## config.mk

```make
export PLATFORM = ihp-sg13g2
export DESIGN_NAME = multi_counter_flat
export DESIGN_NICKNAME = d
export VERILOG_FILES = /design/src/rtl/multi_counter_pkg.sv /design/src/rtl/multi_counter_if.sv /design/src/rtl/multi_counter_ch.sv /design/src/rtl/multi_counter.sv /design/src/flat_wrapper.sv
export SDC_FILE = /design/constraint.sdc
export NUM_CORES = 1
export LEC_CHECK = 0
export ABC_AREA = 1
export BUFFER_PORTS_ARGS = -buffer_cell sg13g2_buf_2
export CAP_MARGIN = 40
export CORE_ASPECT_RATIO = 1.25
export CORE_UTILIZATION = 48
export CTS_CLUSTER_DIAMETER = 60
export DETAILED_ROUTE_END_ITERATION = 8
export MAX_ROUTING_LAYER = Metal4
export PLACE_DENSITY = 0.75
export SLEW_MARGIN = 20
export SYNTH_ARGS = -nofsm -noshare
export SYNTH_HDL_FRONTEND = slang
export SYNTH_SLANG_ARGS = --single-unit
```

## constraint.sdc

```tcl
create_clock -name clk -period 1.35 [get_ports clk]
set_input_delay 0.2025 -clock clk [delete_from_list [all_inputs] [get_ports clk]]
set_output_delay 0.2025 -clock clk [all_outputs]
set_load 0.005 [all_outputs]
```

## src/rtl/multi_counter_pkg.sv

```systemverilog
// Shared constants, load-channel width helper and per-channel operation priority
// for the multi-channel counter and its reference model.
package counter_pkg;

  localparam int MC_NCH   = 4;
  localparam int MC_WIDTH = 8;

  typedef enum logic [2:0] {
    OP_CLR,
    OP_LD,
    OP_UP,
    OP_DN,
    OP_HOLD
  } op_t;

  function automatic int chw(input int n);
    if (n <= 1) return 1;
    else        return $clog2(n);
  endfunction

endpackage

```

## src/rtl/multi_counter_if.sv

```systemverilog
// Control/status bundle for multi_counter. The sat vector only exists when
// MULTI_COUNTER_SAT_EN is defined.
interface multi_counter_if
  import counter_pkg::*;
#(
  parameter int NCH   = MC_NCH,
  parameter int WIDTH = MC_WIDTH
);

  logic [NCH-1:0]       en;
  logic [NCH-1:0]       dir;
  logic [NCH-1:0]       clr;
  logic                 ld;
  logic [chw(NCH)-1:0]  ld_ch;
  logic [WIDTH-1:0]     ld_val;
`ifdef MULTI_COUNTER_SAT_EN
  logic [NCH-1:0]       sat;
`endif
  logic [NCH*WIDTH-1:0] count;
  logic [NCH-1:0]       tc;
  logic [NCH-1:0]       ovf;

`ifdef MULTI_COUNTER_SAT_EN
  modport master (output en, dir, clr, ld, ld_ch, ld_val, sat, input count, tc, ovf);
  modport slave  (input en, dir, clr, ld, ld_ch, ld_val, sat, output count, tc, ovf);
`else
  modport master (output en, dir, clr, ld, ld_ch, ld_val, input count, tc, ovf);
  modport slave  (input en, dir, clr, ld, ld_ch, ld_val, output count, tc, ovf);
`endif

endinterface

```

## src/rtl/multi_counter_ch.sv

```systemverilog
// One counter channel: clear > load > up > down > hold, modulo MAXV+1,
// with sticky overflow and combinational terminal count.
module multi_counter_ch
  import counter_pkg::*;
#(
  parameter int WIDTH = MC_WIDTH,
  parameter int MAXV  = (1 << WIDTH) - 1
) (
  input  logic             clk,
  input  logic             rst,
  input  logic             en,
  input  logic             dir,
  input  logic             clr,
  input  logic             ld,
  input  logic             sat,
  input  logic [WIDTH-1:0] ld_val,
  output logic [WIDTH-1:0] count,
  output logic             ovf,
  output logic             tc
);

  localparam logic [WIDTH-1:0] MAXW = WIDTH'(MAXV);

  op_t  op;
  logic at_max;
  logic at_zero;

  assign at_max  = (count == MAXW);
  assign at_zero = (count == '0);
  assign tc      = dir ? at_max : at_zero;

  always_comb begin
    op = OP_HOLD;
    if (clr)             op = OP_CLR;
    else if (ld)         op = OP_LD;
    else if (en && dir)  op = OP_UP;
    else if (en)         op = OP_DN;
  end

  always_ff @(posedge clk or posedge rst) begin
    if (rst) begin
      count <= '0;
      ovf   <= 1'b0;
    end else begin
      case (op)
        OP_CLR: begin
          count <= '0;
          ovf   <= 1'b0;
        end
        // loads are clipped so the count never leaves 0..MAXV
        OP_LD: count <= (ld_val > MAXW) ? MAXW : ld_val;
        OP_UP: begin
          if (at_max) begin
            ovf <= 1'b1;
            if (!sat) count <= '0;
          end else begin
            count <= count + WIDTH'(1);
          end
        end
        OP_DN: begin
          if (at_zero) begin
            ovf <= 1'b1;
            if (!sat) count <= MAXW;
          end else begin
            count <= count - WIDTH'(1);
          end
        end
        default: ;
      endcase
    end
  end

endmodule

```

## src/rtl/multi_counter.sv

```systemverilog
// NCH-channel up/down counter top: decodes the single load port into per-channel
// strobes. Saturate mode is built in when MULTI_COUNTER_SAT_EN is defined.
module multi_counter
  import counter_pkg::*;
#(
  parameter int NCH   = MC_NCH,
  parameter int WIDTH = MC_WIDTH,
  parameter int MAXV  = (1 << WIDTH) - 1
) (
  input  logic            clk,
  input  logic            rst,
  multi_counter_if.slave  bus
);

  localparam int CHW = chw(NCH);

  logic [NCH-1:0]       ld_hit;
  logic [NCH-1:0]       sat_w;
  logic [NCH*WIDTH-1:0] count_w;
  logic [NCH-1:0]       tc_w;
  logic [NCH-1:0]       ovf_w;

`ifdef MULTI_COUNTER_SAT_EN
  assign sat_w = bus.sat;
`else
  assign sat_w = '0;
`endif

  assign bus.count = count_w;
  assign bus.tc    = tc_w;
  assign bus.ovf   = ovf_w;

  for (genvar i = 0; i < NCH; i++) begin : g_ch
    // an out-of-range ld_ch matches no channel and is dropped
    assign ld_hit[i] = bus.ld && (bus.ld_ch == CHW'(i));

    multi_counter_ch #(
      .WIDTH (WIDTH),
      .MAXV  (MAXV)
    ) u_ch (
      .clk    (clk),
      .rst    (rst),
      .en     (bus.en[i]),
      .dir    (bus.dir[i]),
      .clr    (bus.clr[i]),
      .ld     (ld_hit[i]),
      .sat    (sat_w[i]),
      .ld_val (bus.ld_val),
      .count  (count_w[i*WIDTH +: WIDTH]),
      .ovf    (ovf_w[i]),
      .tc     (tc_w[i])
    );
  end

endmodule

```

## src/flat_wrapper.sv

```systemverilog
// flat-port wrapper written by rule: the top's interface ports become plain ports
module multi_counter_flat import counter_pkg::*;
#(
  parameter int NCH   = MC_NCH,
  parameter int WIDTH = MC_WIDTH,
  parameter int MAXV  = (1 << WIDTH) - 1
)
  (clk, rst, bus_en, bus_dir, bus_clr, bus_ld, bus_ld_ch, bus_ld_val, bus_count, bus_tc, bus_ovf);
  multi_counter_if #(.NCH(NCH), .WIDTH(WIDTH)) bus_i ();
  input  logic clk;
  input  logic rst;
  input wire logic [$bits(bus_i.en)-1:0] bus_en;
  input wire logic [$bits(bus_i.dir)-1:0] bus_dir;
  input wire logic [$bits(bus_i.clr)-1:0] bus_clr;
  input wire logic [$bits(bus_i.ld)-1:0] bus_ld;
  input wire logic [$bits(bus_i.ld_ch)-1:0] bus_ld_ch;
  input wire logic [$bits(bus_i.ld_val)-1:0] bus_ld_val;
  output wire logic [$bits(bus_i.count)-1:0] bus_count;
  output wire logic [$bits(bus_i.tc)-1:0] bus_tc;
  output wire logic [$bits(bus_i.ovf)-1:0] bus_ovf;
  assign bus_i.en = bus_en;
  assign bus_i.dir = bus_dir;
  assign bus_i.clr = bus_clr;
  assign bus_i.ld = bus_ld;
  assign bus_i.ld_ch = bus_ld_ch;
  assign bus_i.ld_val = bus_ld_val;
  assign bus_count = bus_i.count;
  assign bus_tc = bus_i.tc;
  assign bus_ovf = bus_i.ovf;
  multi_counter #(.NCH(NCH), .WIDTH(WIDTH), .MAXV(MAXV)) u_core (.clk(clk), .rst(rst), .bus(bus_i));
endmodule
```

==> impl_metrics.tcl, run 1 <==
set metrics [dict create \
    instances_no_fill 572 \
    metal3_length_um 5170 \
    antenna_found_initial 0 \
    layout_commonest_cell "buf_1" \
    slew_viol_final 0 \
    rsz0062_at_grt "yes" \
    cp_slowest_cell "dfrbpq_2" \
    die-area_mm2 0.0182 \
    fin_worst_skew_ps 4.07 \
    routed.top_layer "Metal4" \
    worstHoldEndpoint "u_core.g_ch[3].u_ch.ovf$_DFFE_PP0P_" \
    maxCapViolations 0 \
    dpl.cell_count 483 \
    viasPerCell 5.85 \
    grt-ovfl-total 0 \
    start_kind "flip-flop" \
    grt_pass1_vias 3282 \
    nWellTaps 0 \
    insertion_delay_ps 230 \
    drc 0 \
    final_cell_mix "buf_1, nand2_1, buf_2" \
    syn_nets 423 \
    reg2reg_to "u_core.g_ch[2].u_ch.count[7]$_DFFE_PP0P_" \
    hold_path.class "input pin to flip-flop" \
    drt_iter0_drc 333 \
    r2r_slack_ps 20 \
    synthCells 398 \
    num-nets-final 595 \
    layout_setup_ws_ps -24.2 \
    fin_setup_tns_ps -52.0 \
    p_int_mw 2.41 \
    cts-root-buf "buf_4" \
    drv_fanout 0 \
    max_freq_mhz 728 \
    drive_gt1_frac 0.208 \
    p_leak_nw 243 \
    cts_tree "built" \
    critPathRequiredTime_ps 1150 \
    cp.arrival_ps 1170 \
    switching_power_mw 0.979 \
    grt_max_degree 9 \
    drtAntennaViolNets 0 \
    seq_area_frac_synth 0.370 \
    clk_pin_slew_ps 40 \
    avgRoutedWirePerCell_um 21.7 \
    start_util 0.489 \
    path_class "flip-flop to output pin" \
    hpwl_um 8460 \
    switching_share 0.289 \
    r2r_start "u_core.g_ch[2].u_ch.count[1]$_DFFE_PP0P_" \
    timing.final.crit_share 1.02 \
    gp_congestion 0.644 \
    cts_max_level 3 \
    hold_path_depth 2 \
    wl_metal4_um 676 \
    worst_pin_slew_ps 345 \
    worstSetupStartpoint "u_core.g_ch[2].u_ch.count[1]$_DFFE_PP0P_" \
    p_seq_frac 0.530 \
    path_cells "nand3_1 > nor2_2 > nand2_2 > nor2_2 > nand3_1 > nand2_1 > and2_1 > buf_2" \
    synth_top_cell_area_share 0.370 \
    synth.area.top_cells "dfrbpq_1, nand2_1, nand3_1" \
    min_from "bus_clr[3]" \
    rr_worst_depth 13 \
    die_h_um 146 \
    wl_metal2_um 6550 \
    core_area_mm2 0.00973 \
    wl_um 12400 \
    grt.total_usage 0.135 \
    die_w_um 124 \
    finalHoldViolations 0 \
    combPwrFrac 0.311 \
    yosysWarnings 1 \
    ys.flop_type "dfrbpq_1" \
    port_buffers 64 \
    antennaDiodeCount 0 \
    io_pins 65 \
    rows 29 \
    status "finished, violations left" \
    ir_worst_vdd_v 0.00519 \
    grt_pass1_wl_um 20000 \
    slowest_delay_ps 200 \
    finalCriticalPeriod_ps 1370 \
    clkSinkCount 36 \
    relSlewSlack 0.862 \
    clockBufferDepth 2 \
    first_pass_iters 4 \
    via_count 3349 \
    area_growth_pct 32.2 \
    synth_top_area_cell "dfrbpq_1" \
    violations "setup timing" \
    synth.avg_cell_area_um2 12.0 \
    clkPwrFrac 0.159 \
    synth.distinct_cells 22 \
    critPathMaxFanout 4 \
    synth_area_mm2 0.00476 \
    power.density_mw_per_mm2 538 \
    endpoint_kind "output pin" \
    ys_ff_latch 36 \
    cts_buffers 9 \
    finalSetupViolCount 3 \
]
## power groups by stage
stage,Clock (mW),Sequential [mW],Combinational (mW)
floorplan,0,1.79,0.519
global placement,0,1.80,0.814
detailed placement,0,1.81,0.824
CTS,0.550,1.79,0.962
global route,0.599,1.81,1.18
finish,0.538,1.80,1.05
## cell families after synthesis
kind of cell / after synthesis / synth area share
buf+inv: 65 / 0.0785
compound gates: 55 / 0.113
xor+xnor: 11 / 0.0335
flops: 36 / 0.370
simple gates: 231 / 0.404
## worst max path at each step
stage,endpoint,slack (ps),cells past startpoint
finish,bus_tc[2],-20,8
global route,bus_tc[0],-160,8
CTS,bus_tc[1],-20,7
detailed placement,bus_tc[1],60,7
global placement,bus_tc[0],60,7
floorplan,bus_tc[3],210,7
## worst max-delay path: cells and delay by family (launching register included)
| kind | cells | cell delay, ps |
|---|---|---|
| DFF | 1 | 200 |
| buffers and inverters | 1 | 80 |
| and+or+nand+nor | 7 | 670 |
## through the flow
| step | setup slack (ps) | instance area, um2 | utilization | total power, mW | hold slack [ps] |
|---|---|---|---|---|---|
| after detailed placement | 56.1 | 5500 | 0.565 | 2.63 | 286 |
| final | -24.2 | 6290 | 0.647 | 3.39 | 142 |
| after global placement | 58.1 | 5500 | 0.565 | 2.62 | 282 |
| after CTS | -19.8 | 6200 | 0.637 | 3.31 | 125 |
| after global routing | -164 | 6290 | 0.647 | 3.59 | 117 |
| after floorplan | 210 | 4760 | - | 2.30 | 268 |
## layer usage
layer / global-route usage / vias to the layer above
Metal2: 0.265 / 1506
Metal3: 0.136 / 146
Metal5: - / -
Metal4: 0.00311 / 0
Metal1: - / 1697
## area by class of cell
cell class | instances | area [um2]
Fill cell | 561 | 3440
Clock inverter | 4 | 21.8
Multi-Input combinational cell | 297 | 2670
Inverter | 57 | 330
Sequential cell | 36 | 1790
Timing Repair Buffer | 169 | 1350
Clock buffer | 9 | 131
## repair_timing
action                     4_1_cts  5_1_grt
pin swaps                       13       29
hold endpoints to repair         0        0
setup endpoints to repair        4       15
setup buffers                   67       24
gates resized for setup         23       11
hold buffers                     0        0
## registers in the layout, indices dropped and copies added, names as in the netlist
signal / count
u_core.g_ch.u_ch.ovf: 4
u_core.g_ch.u_ch.count: 32
## cells in the mapped netlist, types with 3 or more instances
master	count
nand2_1	97
nand3_1	56
inv_1	54
dfrbpq_1	36
nor2_1	28
o21ai_1	24
a21oi_1	15
nand4_1	15
nor3_1	14
a22oi_1	11
buf_1	8
xnor2_1	8
nand2b_1	6
nor2_2	5
a21o_1	3
and2_1	3
inv_2	3
nor2b_1	3
xor2_1	3
No activity file was read; power rests on OpenSTA's default activity.
==> run 2: changes to the inputs <==
Settings changed: ABC_AREA 1 to not set, CORE_MARGIN set to 20, PLACE_DENSITY 0.75 to 0.73.
==> run 2 against run 1 <==
The flow now finishes without violations. Utilization is 8.9 points lower. Global-route usage decreased by 2.4 points. Cell area up 0.20%. Synthesized cell count rose by 6.0%. Worst hold slack improved by 3.5 ps. Combinational power down 27%. Flip-flop and latch count unchanged. Critical path type unchanged. Largest power group unchanged. Highest routed layer unchanged.
==> impl_metrics.tcl, run 2 <==
set metrics [dict create \
    die_w_um 137 \
    largest_reg_flops 32 \
    synth.area.top_cells "dfrbpq_1, o21ai_1, nor2_1" \
    gp_congestion 0.652 \
    critPathRequiredTime_ps 1150 \
    hpwl_um 9860 \
    avgRoutedWirePerCell_um 25.2 \
    ys_ff_latch 36 \
    path_class "flip-flop to output pin" \
    final_cell_mix "buf_2, buf_1, nor2_1" \
    viasPerCell 6.40 \
    maxCapViolations 0 \
    multiInputGateArea_mm2 0.00323 \
    start_kind "flip-flop" \
    finalHoldViolations 0 \
    design_area_mm2 0.00631 \
    core_area_mm2 0.0113 \
    hold_path.class "input pin to flip-flop" \
    status "completed" \
    drtAntennaViolNets 0 \
    fill_cells 680 \
    relSlewSlack 0.868 \
    timing.final.crit_share 0.947 \
    port_buffers 64 \
    finalSetupViolCount 0 \
    synth.avg_cell_area_um2 13.4 \
    finalCriticalPeriod_ps 1280 \
    synth_area_mm2 0.00564 \
    antenna_found_initial 0 \
    drive_gt1_frac 0.190 \
    wl_um 12900 \
    clkSinkCount 36 \
    synth_top_cell_area_share 0.313 \
    grt_pass1_vias 3127 \
    yosysWarnings 1 \
    power.density_mw_per_mm2 479 \
    io_pins 65 \
    seq_area_frac_synth 0.313 \
    cp.arrival_ps 1080 \
    holdBufCountCts 0 \
    layout_commonest_cell "buf_2" \
    synth_top_area_cell "dfrbpq_1" \
    nWellTaps 0 \
    synthCells 422 \
    yosys-top-cells-count "nor2_1, o21ai_1, dfrbpq_1, nor3_1, nand3_1" \
    first_pass_iters 4 \
    synth.distinct_cells 34 \
    worst_pin_slew_ps 331 \
    cts-root-buf "buf_4" \
    cts_max_level 3 \
    endpoint_kind "output pin" \
    grt_pass1_wl_um 19900 \
    placed_cell_area_mm2 0.00595 \
    syn_nets 447 \
    yosysMostFrequentCell "nor2_1" \
    ys.flop_type "dfrbpq_1" \
    critPathMaxFanout 7 \
    slew_viol_final 0 \
    drt_iter0_drc 233 \
    start_util 0.499 \
    cts_tree "built" \
    num-nets-final 534 \
    drc 0 \
    grt_max_degree 9 \
    via_count 3271 \
    cts_buffers 9 \
    antennaDiodeCount 0 \
    insertion_delay_ps 240 \
    p_leak_nw 333 \
    top_register "u_core.g_ch.u_ch.count" \
    rows 31 \
    dp_slack_ps 137 \
    grt-ovfl-total 0 \
    max_freq_mhz 782 \
    reg_top3 "u_core.g_ch.u_ch.count: 32 flops, u_core.g_ch.u_ch.ovf: 4 flops" \
    grt.total_usage 0.111 \
    clk_pin_slew_ps 50 \
    area_growth_pct 11.8 \
    ff_latch_area_mm2 0.00179 \
    layout_setup_ws_ps 71.1 \
    die_h_um 161 \
    ir_worst_vdd_v 0.00332 \
    die-area_mm2 0.0221 \
    fin_worst_skew_ps 9.67 \
    drv_fanout 0 \
    clockBufferDepth 2 \
]
run 2: final cells by class:
class / instances / share of cell area
Clock buffer: 9 / 0.0207
Clock inverter: 4 / 0.00345
Inverter: 19 / 0.0164
Multi-Input combinational cell: 317 / 0.513
Sequential cell: 36 / 0.283
Timing Repair Buffer: 126 / 0.163
run 2: critical path: stages, from the launching register on:
cell and delay [ps]:
dfrbpq_2 220, and4_2 220, and4_1 180, a21o_1 140
buf_2 80
run 2: power by group:
part	internal, mW	total [mW]	switching (mW)
clock	0.253	0.535	0.281
sequential	1.62	1.72	0.108
combinational	0.361	0.763	0.401
total	2.23	3.02	0.791
run 2: cell families (layout without fill, tap and decap cells):
group,count (synthesis),in the layout,synth area share
XOR/XNOR,27,27,0.0695
multiplexers,3,3,0.00998
flip-flops,36,36,0.313
AO/OA/AOI/OAI,82,82,0.147
buffers and inverters,69,158,0.118
AND/OR/NAND/NOR,205,205,0.342
run 2: worst paths after layout:
path	startpoint	endpoint	slack, ps	depth (start not counted)
max	u_core.g_ch[1].u_ch.count[3]$_DFFE_PP0P_	bus_tc[1]	70	4
min	bus_clr[0]	u_core.g_ch[0].u_ch.ovf$_DFFE_PP0P_	150	2
max reg2reg	u_core.g_ch[1].u_ch.count[0]$_DFFE_PP0P_	u_core.g_ch[1].u_ch.count[6]$_DFFE_PP0P_	140	6
min reg2reg	u_core.g_ch[0].u_ch.ovf$_DFFE_PP0P_	u_core.g_ch[0].u_ch.ovf$_DFFE_PP0P_	290	2
max in group asynchronous	rst	u_core.g_ch[0].u_ch.count[2]$_DFFE_PP0P_	700	3
min in group asynchronous	rst	u_core.g_ch[1].u_ch.count[4]$_DFFE_PP0P_	310	2
run 2: metrics by stage:
step | instances | power (mW) | utilization | setup TNS [ps] | hold WS, ps
2_1_floorplan | 422 | 2.25 | - | 0 | 260
4_1_cts | 491 | 3.00 | 0.544 | -2.36 | 135
5_1_grt | 511 | 3.19 | 0.558 | -34.3 | 122
3_3_place_gp | 476 | 2.44 | 0.526 | 0 | 275
6_report | 511 | 3.02 | 0.558 | 0 | 145
3_5_place_dp | 476 | 2.45 | 0.526 | 0 | 283
run 2: layer usage:
metal   GRT usage  wire, um
Metal4          0       383
Metal5          -         0
Metal2      0.206      6730
Metal3      0.122      5780
run 2: what timing repair did:
item,CTS,global route
pin swaps,3,12
gates resized for setup,11,8
setup buffers,2,20
setup endpoints to repair,4,4
